File: config.mk
export PLATFORM = asap7
export DESIGN_NAME = ts_os_detector_flat
export DESIGN_NICKNAME = d
export VERILOG_FILES = /design/src/rtl/ts_os_detector_if.sv /design/src/rtl/ts_os_detector.sv /design/src/flat_wrapper.sv
export SDC_FILE = /design/constraint.sdc
export NUM_CORES = 1
export LEC_CHECK = 0
export BUFFER_PORTS_ARGS = -buffer_cell BUFx2_ASAP7_75t_R
export CORE_ASPECT_RATIO = 1.4
export CORE_MARGIN = 1
export CORE_UTILIZATION = 60
export CORNER = WC
export DETAILED_ROUTE_END_ITERATION = 6
export PLACE_DENSITY = 0.91
export SYNTH_ARGS = -nofsm -noshare
export SYNTH_HDL_FRONTEND = slang
export SYNTH_SLANG_ARGS = --single-unit
File: constraint.sdc
# times in ps, capacitances in fF
create_clock -name clk -period 1200 [get_ports clk]
set_input_delay 60 -clock clk [delete_from_list [all_inputs] [get_ports clk]]
set_output_delay 60 -clock clk [all_outputs]
set_load 2 [all_outputs]
File: src/rtl/ts_os_detector_if.sv
// rtl/ts_os_detector_if.sv - symbol stream, training control and qualified-set outputs of one lane
interface ts_os_detector_if;
  logic       rx_valid;
  logic [7:0] rx_data;
  logic       rx_is_k;
  logic       symbol_lock;
  logic       ts_clear;
  logic       ts1_received;
  logic       ts2_received;
  logic [7:0] rx_link_num;
  logic       rx_link_pad;
  logic [7:0] rx_lane_num;
  logic       rx_lane_pad;
  logic [7:0] rx_n_fts;
  logic [7:0] rx_rate_id;
  logic [7:0] rx_train_ctrl;
  logic       os_error;

  modport master (
    output rx_valid, rx_data, rx_is_k, symbol_lock, ts_clear,
    input  ts1_received, ts2_received, rx_link_num, rx_link_pad, rx_lane_num,
           rx_lane_pad, rx_n_fts, rx_rate_id, rx_train_ctrl, os_error
  );

  modport slave (
    input  rx_valid, rx_data, rx_is_k, symbol_lock, ts_clear,
    output ts1_received, ts2_received, rx_link_num, rx_link_pad, rx_lane_num,
           rx_lane_pad, rx_n_fts, rx_rate_id, rx_train_ctrl, os_error
  );
endinterface

File: src/rtl/ts_os_detector.sv
// rtl/ts_os_detector.sv - TS1/TS2 ordered-set detector with consecutive-set qualification
module ts_os_detector #(
  parameter int CONSEC_TS = 8
) (
  input  logic             clk,
  input  logic             reset,
  ts_os_detector_if.slave  bus
);

  localparam int             CW      = $clog2(CONSEC_TS + 1);
  localparam logic [CW-1:0]  CNT_MAX = CW'(CONSEC_TS);
  localparam logic [7:0]     SYM_COM = 8'hBC;
  localparam logic [7:0]     SYM_PAD = 8'hF7;
  localparam logic [7:0]     ID_TS1  = 8'h4A;
  localparam logic [7:0]     ID_TS2  = 8'h45;

  typedef enum logic [1:0] {
    HUNT = 2'd0,
    HDR  = 2'd1,
    ID   = 2'd2
  } state_t;

  typedef struct packed {
    logic [7:0] link;
    logic       link_pad;
    logic [7:0] lane;
    logic       lane_pad;
    logic [7:0] n_fts;
    logic [7:0] rate_id;
    logic [7:0] train_ctrl;
  } hdr_t;

  state_t        state, state_nxt;
  logic [3:0]    idx, idx_nxt;
  logic          clear, accept, is_com, illegal, complete;
  logic [7:0]    id_byte;

  hdr_t          cur_hdr, cand_hdr, out_hdr;
  logic          cur_type, cand_type, cand_valid;
  logic [CW-1:0] count, count_upd;
  logic          same_set, at_max;
  logic          ts1_q, ts2_q, os_error_q;

  assign clear   = !bus.symbol_lock || bus.ts_clear;
  assign accept  = bus.rx_valid && !clear;
  assign is_com  = bus.rx_is_k && (bus.rx_data == SYM_COM);
  assign id_byte = cur_type ? ID_TS2 : ID_TS1;

  always_ff @(posedge clk or negedge reset) begin
    if (!reset) begin
      state <= HUNT;
      idx   <= 4'd0;
    end else begin
      state <= state_nxt;
      idx   <= idx_nxt;
    end
  end

  always_comb begin
    state_nxt = state;
    idx_nxt   = idx;
    illegal   = 1'b0;
    complete  = 1'b0;
    if (clear) begin
      state_nxt = HUNT;
      idx_nxt   = 4'd0;
    end else if (accept) begin
      case (state)
        HUNT: begin
          if (is_com) begin
            state_nxt = HDR;
            idx_nxt   = 4'd1;
          end
        end
        HDR: begin
          // Only link/lane may carry a K symbol, and then only PAD.
          if (bus.rx_is_k && (idx >= 4'd3 || bus.rx_data != SYM_PAD)) begin
            illegal = 1'b1;
          end else if (idx == 4'd5) begin
            state_nxt = ID;
            idx_nxt   = 4'd6;
          end else begin
            idx_nxt = idx + 4'd1;
          end
        end
        ID: begin
          if (bus.rx_is_k) begin
            illegal = 1'b1;
          end else if (idx == 4'd6) begin
            if (bus.rx_data != ID_TS1 && bus.rx_data != ID_TS2) illegal = 1'b1;
            else idx_nxt = 4'd7;
          end else if (bus.rx_data != id_byte) begin
            illegal = 1'b1;
          end else if (idx == 4'd15) begin
            complete  = 1'b1;
            state_nxt = HUNT;
            idx_nxt   = 4'd0;
          end else begin
            idx_nxt = idx + 4'd1;
          end
        end
        default: begin
          state_nxt = HUNT;
          idx_nxt   = 4'd0;
        end
      endcase
      // A COM that breaks a set is itself the start of the next one.
      if (illegal) begin
        state_nxt = is_com ? HDR : HUNT;
        idx_nxt   = is_com ? 4'd1 : 4'd0;
      end
    end
  end

  always_ff @(posedge clk or negedge reset) begin
    if (!reset) begin
      cur_hdr  <= '0;
      cur_type <= 1'b0;
    end else if (accept) begin
      if (state == HDR) begin
        case (idx)
          4'd1: begin
            cur_hdr.link     <= bus.rx_data;
            cur_hdr.link_pad <= bus.rx_is_k;
          end
          4'd2: begin
            cur_hdr.lane     <= bus.rx_data;
            cur_hdr.lane_pad <= bus.rx_is_k;
          end
          4'd3:    cur_hdr.n_fts      <= bus.rx_data;
          4'd4:    cur_hdr.rate_id    <= bus.rx_data;
          4'd5:    cur_hdr.train_ctrl <= bus.rx_data;
          default: ;
        endcase
      end else if (state == ID && idx == 4'd6) begin
        cur_type <= (bus.rx_data == ID_TS2);
      end
    end
  end

  assign same_set = cand_valid && (cand_type == cur_type) && (cand_hdr == cur_hdr);

  always_comb begin
    count_upd = CW'(1);
    if (same_set) count_upd = (count == CNT_MAX) ? count : count + CW'(1);
  end

  assign at_max = (count_upd == CNT_MAX);

  always_ff @(posedge clk or negedge reset) begin
    if (!reset) begin
      count      <= '0;
      cand_valid <= 1'b0;
      cand_type  <= 1'b0;
      cand_hdr   <= '0;
      out_hdr    <= '0;
      ts1_q      <= 1'b0;
      ts2_q      <= 1'b0;
      os_error_q <= 1'b0;
    end else begin
      os_error_q <= illegal;
      if (clear || illegal) begin
        count      <= '0;
        cand_valid <= 1'b0;
        ts1_q      <= 1'b0;
        ts2_q      <= 1'b0;
      end else if (complete) begin
        count      <= count_upd;
        cand_valid <= 1'b1;
        cand_type  <= cur_type;
        cand_hdr   <= cur_hdr;
        ts1_q      <= at_max && !cur_type;
        ts2_q      <= at_max && cur_type;
        // Candidate equals the completed set whether it matched or replaced.
        if (at_max) out_hdr <= cur_hdr;
      end
    end
  end

  assign bus.ts1_received  = ts1_q;
  assign bus.ts2_received  = ts2_q;
  assign bus.os_error      = os_error_q;
  assign bus.rx_link_num   = out_hdr.link;
  assign bus.rx_link_pad   = out_hdr.link_pad;
  assign bus.rx_lane_num   = out_hdr.lane;
  assign bus.rx_lane_pad   = out_hdr.lane_pad;
  assign bus.rx_n_fts      = out_hdr.n_fts;
  assign bus.rx_rate_id    = out_hdr.rate_id;
  assign bus.rx_train_ctrl = out_hdr.train_ctrl;

endmodule

File: src/flat_wrapper.sv
// flat-port wrapper written by rule: the top's interface ports become plain ports
module ts_os_detector_flat 
#(
  parameter int CONSEC_TS = 8
)
  (clk, reset, bus_rx_valid, bus_rx_data, bus_rx_is_k, bus_symbol_lock, bus_ts_clear, bus_ts1_received, bus_ts2_received, bus_rx_link_num, bus_rx_link_pad, bus_rx_lane_num, bus_rx_lane_pad, bus_rx_n_fts, bus_rx_rate_id, bus_rx_train_ctrl, bus_os_error);
  ts_os_detector_if bus_i ();
  input  logic clk;
  input  logic reset;
  input wire logic [$bits(bus_i.rx_valid)-1:0] bus_rx_valid;
  input wire logic [$bits(bus_i.rx_data)-1:0] bus_rx_data;
  input wire logic [$bits(bus_i.rx_is_k)-1:0] bus_rx_is_k;
  input wire logic [$bits(bus_i.symbol_lock)-1:0] bus_symbol_lock;
  input wire logic [$bits(bus_i.ts_clear)-1:0] bus_ts_clear;
  output wire logic [$bits(bus_i.ts1_received)-1:0] bus_ts1_received;
  output wire logic [$bits(bus_i.ts2_received)-1:0] bus_ts2_received;
  output wire logic [$bits(bus_i.rx_link_num)-1:0] bus_rx_link_num;
  output wire logic [$bits(bus_i.rx_link_pad)-1:0] bus_rx_link_pad;
  output wire logic [$bits(bus_i.rx_lane_num)-1:0] bus_rx_lane_num;
  output wire logic [$bits(bus_i.rx_lane_pad)-1:0] bus_rx_lane_pad;
  output wire logic [$bits(bus_i.rx_n_fts)-1:0] bus_rx_n_fts;
  output wire logic [$bits(bus_i.rx_rate_id)-1:0] bus_rx_rate_id;
  output wire logic [$bits(bus_i.rx_train_ctrl)-1:0] bus_rx_train_ctrl;
  output wire logic [$bits(bus_i.os_error)-1:0] bus_os_error;
  assign bus_i.rx_valid = bus_rx_valid;
  assign bus_i.rx_data = bus_rx_data;
  assign bus_i.rx_is_k = bus_rx_is_k;
  assign bus_i.symbol_lock = bus_symbol_lock;
  assign bus_i.ts_clear = bus_ts_clear;
  assign bus_ts1_received = bus_i.ts1_received;
  assign bus_ts2_received = bus_i.ts2_received;
  assign bus_rx_link_num = bus_i.rx_link_num;
  assign bus_rx_link_pad = bus_i.rx_link_pad;
  assign bus_rx_lane_num = bus_i.rx_lane_num;
  assign bus_rx_lane_pad = bus_i.rx_lane_pad;
  assign bus_rx_n_fts = bus_i.rx_n_fts;
  assign bus_rx_rate_id = bus_i.rx_rate_id;
  assign bus_rx_train_ctrl = bus_i.rx_train_ctrl;
  assign bus_os_error = bus_i.os_error;
  ts_os_detector #(.CONSEC_TS(CONSEC_TS)) u_core (.clk(clk), .reset(reset), .bus(bus_i));
endmodule
==> results of run 1 <==
[kinds of logic (layout without fill, tap and decap cells)]
| family | Yosys count | after routing | synth area share [%] |
|---|---|---|---|
| other cells | 1 | 142 | 0.0416 |
| buf+inv | 162 | 229 | 8.15 |
| flops | 142 | 142 | 51.2 |
| compound gates | 185 | 185 | 19.0 |
| simple gates | 203 | 203 | 18.3 |
| xor+xnor | 22 | 22 | 3.35 |
[state kept, by name, indices dropped and copies added (netlist names)]
register                  count
u_core.bus.rx_lane_pad        1
u_core.bus.rx_train_ctrl      8
u_core.count                  4
u_core.bus.rx_n_fts           8
u_core.bus.os_error           1
u_core.bus.rx_link_pad        1
u_core.idx                    4
u_core.cand_hdr              42
u_core.bus.rx_lane_num        8
u_core.cand_valid             1
u_core.bus.ts1_received       1
u_core.cand_type              1
u_core.bus.rx_rate_id         8
u_core.cur_hdr               42
u_core.state                  2
u_core.bus.ts2_received       1
u_core.bus.rx_link_num        8
u_core.cur_type               1
[worst max-delay path by stage]
stage                                              to
after floorplan             u_core.bus.rx_lane_num[0]
after detailed placement  u_core.bus.rx_train_ctrl[5]
after CTS                 u_core.bus.rx_train_ctrl[5]
after global routing      u_core.bus.rx_train_ctrl[5]
after global placement       u_core.bus.rx_rate_id[4]
final                          u_core.bus.rx_n_fts[7]
[tightest hold or removal path, delay by kind of cell]
kind | cells | cell delay, ps
buffers and inverters | 1 | 29
and+or+nand+nor | 1 | 34
AOI/OAI and AO/OA | 2 | 29
[final cells by class]
type                            instances  area (um^2)  area share, %
Inverter                              121         5.29           4.33
Clock inverter                          8        0.685          0.561
Tap cell                              114         3.32           2.72
Clock buffer                           24         4.21           3.45
Timing Repair Buffer                   76         5.80           4.75
Sequential cell                       142         53.8           44.1
Multi-Input combinational cell        410         42.7           35.0
Tie cell                              142         6.21           5.09
[power by group through the flow]
stage / logic, mW / clock network [mW] / registers (mW)
2_1_floorplan: 0.0204 / 0 / 0.0855
3_3_place_gp: 0.0253 / 0 / 0.0864
3_5_place_dp: 0.0255 / 0 / 0.0865
4_1_cts: 0.0263 / 0.101 / 0.0847
5_1_grt: 0.0279 / 0.105 / 0.0849
6_report: 0.0268 / 0.101 / 0.0847
[what timing repair did]
action                                  in CTS  in global routing
setup buffers                                0                  0
endpoints found under the hold margin      100                  2
hold buffers                                12                  1
endpoints found under the setup margin       0                  0
[layer usage]
| metal | vias up | GRT usage, % | part of all wire [%] |
|---|---|---|---|
| M1 | 2646 | - | - |
| M2 | 4084 | 24.8 | 29 |
| M3 | 672 | 26.0 | 54 |
| M4 | 84 | 2.71 | 13 |
| M5 | 0 | 4.24 | 4.3 |
| M6 | 0 | 0 | 0 |
| M7 | - | 0 | 0 |
[layout by cell type (no fill, tap or decap), types with 5 or more instances in the layout]
master | Yosys | routed
BUFx10 | 0 | 17
AO21x1 | 51 | 51
XNOR2x2 | 5 | 5
NOR2x1 | 24 | 24
DFFASRHQNx1 | 142 | 142
AOI211x1 | 5 | 5
AND3x1 | 7 | 7
TIEHIx1 | 1 | 142
AO22x1 | 9 | 9
OA21x2 | 90 | 90
AND4x1 | 7 | 7
OAI22x1 | 11 | 11
OR5x1 | 6 | 6
OR3x1 | 7 | 7
BUFx2 | 29 | 76
XOR2x2 | 17 | 17
INVx1 | 121 | 121
AND2x2 | 29 | 29
OR4x1 | 60 | 60
NAND2x1 | 55 | 55
[per-stage QoR]
step	hold WS, ps	instances
finish	5.84	1037
global route	2.92	1037
CTS	2.80	1036
detailed placement	86.7	992
global placement	87.1	992
floorplan	31.8	856
==> flow_summary.ini, run 1 <==
[route]
wirelength_m2_um = 645
dr.pass1.iters = 4
dr_wl_m4_um = 277
m3_length_um = 1180
vias = 7486
wl_per_cell_um = 2.12
routed_via_density = 7.22
drt_iter0_drc = 138
route.detailed.drc = 0
drt_wl_total_um = 2200
ant_nets = 0

[clock_network]
clock-sinks = 142
htree_levels = 4
clockRootBuffer = BUFx4
cts_tree = built
cts_max_path_buffers = 2
numCtsBuffers = 17
path_clk_slew_ps = 22
insertion_delay_ps = 126

[power]
p_leak_nw = 1320
p_sw_mw = 0.0615
p_comb_share_pct = 12.6
clockPowerShare_pct = 47.6
p_per_area_nw_per_um2 = 1740
power.total_mw = 0.213
peakVddDrop_uv = 1530
swShare_pct = 28.9
intPower_mw = 0.150
seqPwrFrac_pct = 39.9

[critical_path]
timing.rr.end = u_core.bus.rx_n_fts[7]
cp_max_fo = 45
startpoint_type = flip-flop
arrival_ps = 825
worst-path-stages = 8
crit_chain = INVx1 > AND4x1 > OR4x1 > OR5x1 > OR4x1 > BUFx2 > OR4x1 > OA21x2
required_ps = 1313
cp_top_family = simple AND/OR/NAND/NOR gates
max_stage_delay_ps = 141
critPathBufInv = 2
reg2reg_slack_ps = 488
timing.rr.start = u_core.idx[1]
cp-end-kind = flip-flop
critPathMostFrequentCell = OR4x1
ff2ff_path_depth = 8
cp_slowest_cell = DFFASRHQNx1
path_class = flip-flop to flip-flop
crit_start = u_core.idx[1]

[run_status]
status = finished, final reports clean

[place]
dpl_worst_slack_ps = 507
hpwl_um = 1490
place_area_um2 = 116
port_buffers = 58
gp_congestion = 0.600

[die]
die_h_um = 17.7
dieArea_um2 = 233
die_w_um = 13.2
start_util_pct = 61.4
coreArea_um2 = 171
rows = 57
io_pins = 59

[layout]
num-fill-cells = 808
syn_to_final_growth_pct = 16.1
finish.utilization_pct = 71.3
nNetsFinal = 924
final_area_um2 = 122
drive_gt1_share_pct = 28.3
num_antenna_cells = 0

[sta]
finalCriticalPeriod_ps = 712
fin_setup_tns_ps = 0
worst_pin_slew_ps = 271
rsz0062_at_grt = no
slew_violations = 0
hold_viol = 0
period_share_pct = 59.4
setup_viol = 0
setup_ws_ps = 488
relSlewSlack_pct = 15.3
finClkSkew_ps = 8.07
clock.fmax_mhz = 1400

[synth]
yosysTopAreaCellShare_pct = 51.2
synth_cell_types = 36
synth_commonest_cells = 142 x DFFASRHQNx1, 121 x INVx1, 90 x OA21x2
synth_area_leaders = DFFASRHQNx1 51%, OA21x2 8.7%, OR4x1 5.8%
syn_inst = 715
synth_seq_cells = 142
synth-async-reset-ratio_pct = 100
yosys.area.top_type = DFFASRHQNx1
avgSynthCellArea_um2 = 0.147
synthFlopType = DFFASRHQNx1
yosysMostFrequentCell = DFFASRHQNx1
yosys_warnings = 1
synth_seq_area_share_pct = 51.2
synthesis.area_um2 = 105

[worst_hold_path]
hold_depth = 4
hold_end = u_core.idx[0]
hold_path.startpoint = bus_rx_valid
holdCritPathClass = input port to flip-flop

[global_routing]
overflow = 0
grt_max_degree = 88
track_usage_pct = 11.8
grt_pass1_wl_um = 3470
grt_pass1_vias = 6773

[run]
maxCapViolations = 0
Note: power is estimated with default switching activity, not from simulation.
==> run 2, diff against run 1 <==
ABC_AREA = 1   (was unset)
CORE_UTILIZATION = 55   (was 60)
PLACE_DENSITY = 0.88   (was 0.91)
clock period = 610 ps   (was 1200 ps; I/O delays follow)
==> flow_summary.ini, run 2 <==
[clock_network]
clockRootBuffer = BUFx4
cts_max_path_buffers = 2
htree_levels = 4
path_clk_slew_ps = 23
cts_tree = built
clock-sinks = 142
cts_hold_buf = 25
insertion_delay_ps = 126
numCtsBuffers = 17
post-cts-setup-buffers = 0

[die]
die_w_um = 14.4
dieArea_um2 = 281
io_pins = 59
start_util_pct = 55.6
coreArea_um2 = 215
rows = 64
die_h_um = 19.4

[critical_path]
timing.rr.start = u_core.idx[1]
reg2reg_slack_ps = 48
cp_max_fo = 19
worst-path-stages = 10
max_stage_delay_ps = 107
critPathMostFrequentCell = INVx1
critPathBufInv = 4
crit_chain = INVx1 > NAND2x1 > OA21x2 > AND3x1 > INVx1 > NOR2x2 > BUFx6f > BUFx2 > NAND2x2 > OAI21x1
cp-end-kind = flip-flop
arrival_ps = 647
cp_top_family = buffers and inverters
cp_slowest_cell = DFFASRHQNx1
startpoint_type = flip-flop
required_ps = 695
timing.rr.end = u_core.bus.rx_link_num[3]
path_class = flip-flop to flip-flop
ff2ff_path_depth = 10

[run]
maxCapViolations = 0

[global_routing]
overflow = 0
track_usage_pct = 10.2
grt_pass1_vias = 7286
grt_max_degree = 83
grt_pass1_wl_um = 3680

[worst_hold_path]
hold_depth = 5
hold_end = u_core.bus.os_error
holdCritPathClass = input port to flip-flop
hold_path.startpoint = bus_symbol_lock

[sta]
clock.fmax_mhz = 1780
setup_ws_ps = 48.4
slew_violations = 0
finalCriticalPeriod_ps = 562
finClkSkew_ps = 8.98
rsz0062_at_grt = no
setup_viol = 0
period_share_pct = 92.1
hold_viol = 0
worst_pin_slew_ps = 248
relSlewSlack_pct = 22.6
whs_ps = 5.29
fin_setup_tns_ps = 0

[synth]
avgSynthCellArea_um2 = 0.146
synth_compound_area_share_pct = 17.1
synth_seq_area_share_pct = 45.1
synth_seq_cells = 142
syn_inst = 819
synthesis.area_um2 = 119
synth-async-reset-ratio_pct = 100
synth_cell_types = 35
yosysMostFrequentCell = DFFASRHQNx1
synth_comb_area_leader = simple AND/OR/NAND/NOR gates
yosysTopAreaCellShare_pct = 45.1
synthAdderAreaFrac_pct = 0
synthFlopType = DFFASRHQNx1
yosys.area.top_type = DFFASRHQNx1
yosys_warnings = 1
synth_area_leaders = DFFASRHQNx1 45%, NOR2x1 9.3%, AO21x1 6.4%
synth_commonest_cells = 142 x DFFASRHQNx1, 127 x NOR2x1, 117 x INVx1
synth_xor_area_share_pct = 1.88
synth-simple-area-share_pct = 26.3

[layout]
top_regs = u_core.cand_hdr (42), u_core.cur_hdr (42)
final_cell_mix = 142 x DFFASRHQNx1, 142 x TIEHIx1, 127 x NOR2x1, 117 x INVx1, 93 x BUFx2
num_antenna_cells = 0
nNetsFinal = 1062
syn_to_final_growth_pct = 15.8
drive_gt1_share_pct = 22.3

[route]
dr.pass1.iters = 3
drt_iter0_drc = 125
routed_via_density = 6.45
ant_nets = 0
wl_per_cell_um = 1.92
vias = 7666
drt_wl_total_um = 2280
route.detailed.drc = 0

[place]
hpwl_um = 1700
dpl_worst_slack_ps = 59.3
port_buffers = 58
gp_congestion = 0.560

[power]
p_leak_nw = 1490
peakVddDrop_uv = 1410
power.total_mw = 0.438
p_per_area_nw_per_um2 = 3170

[run_status]
status = finished, final reports clean
[run 2: per-stage QoR]
step                      instance area, um^2  std cells  utilization [%]
after global routing                      138       1188             64.4
final                                     138       1188             64.4
after global placement                    131       1132             61.1
after CTS                                 138       1188             64.4
after floorplan                           126        960                -
after detailed placement                  131       1132             61.1
[run 2: cells by family (layout without fill, tap and decap cells)]
kind of cell    after synthesis  in the layout
compound gates              190            190
xor+xnor                     14             14
buf+inv                     181            281
flops                       142            142
other cells                   1            142
simple gates                291            291
[run 2: worst register-to-register path, stage delays in order (launching register included)]
cell	delay (ps)
DFFASRHQNx1	107
INVx1	47
NAND2x1	33
OA21x2	45
AND3x1	37
INVx1	28
NOR2x2	32
BUFx6f	48
BUFx2	62
NAND2x2	49
OAI21x1	35
[run 2: worst max-delay path by stage]
stage                         start                   endpoint  slack (ps)
floorplan           u_core.cur_type    u_core.bus.ts2_received         124
global placement      u_core.idx[3]  u_core.bus.rx_link_num[2]          64
detailed placement    u_core.idx[3]  u_core.bus.rx_link_num[2]          59
CTS                   u_core.idx[3]  u_core.bus.rx_link_num[3]          54
global route          u_core.idx[1]  u_core.bus.rx_link_num[3]          32
finish                u_core.idx[1]  u_core.bus.rx_link_num[3]          48
[run 2: layout make-up]
| type | count | area (um^2) |
|---|---|---|
| flip-flops and latches | 142 | 53.8 |
| well taps | 128 | 3.73 |
| fillers | 1033 | 76.4 |
| tie cells | 142 | 6.21 |
| repair buffers | 105 | 8.43 |
| inverters | 145 | 6.87 |
| multi-input cells | 495 | 53.9 |
| clock inverters | 7 | 0.598 |
| clock buffers | 24 | 4.58 |
[run 2: routing by layer]
layer | global-route usage [%] | routed length [um] | vias to the layer above | share of wire [%]
M7 | 0 | 0 | - | 0
M1 | - | - | 2885 | -
M5 | 2.79 | 62 | 0 | 2.7
M3 | 23.6 | 1320 | 451 | 58
M4 | 2.03 | 196 | 55 | 8.6
M6 | 0 | 0 | 0 | 0
M2 | 21.1 | 707 | 4275 | 31
[run 2: power by group]
part | switching [mW] | internal, mW
combinational | 0.0326 | 0.0209
clock | 0.0840 | 0.125
sequential | 0.0108 | 0.163
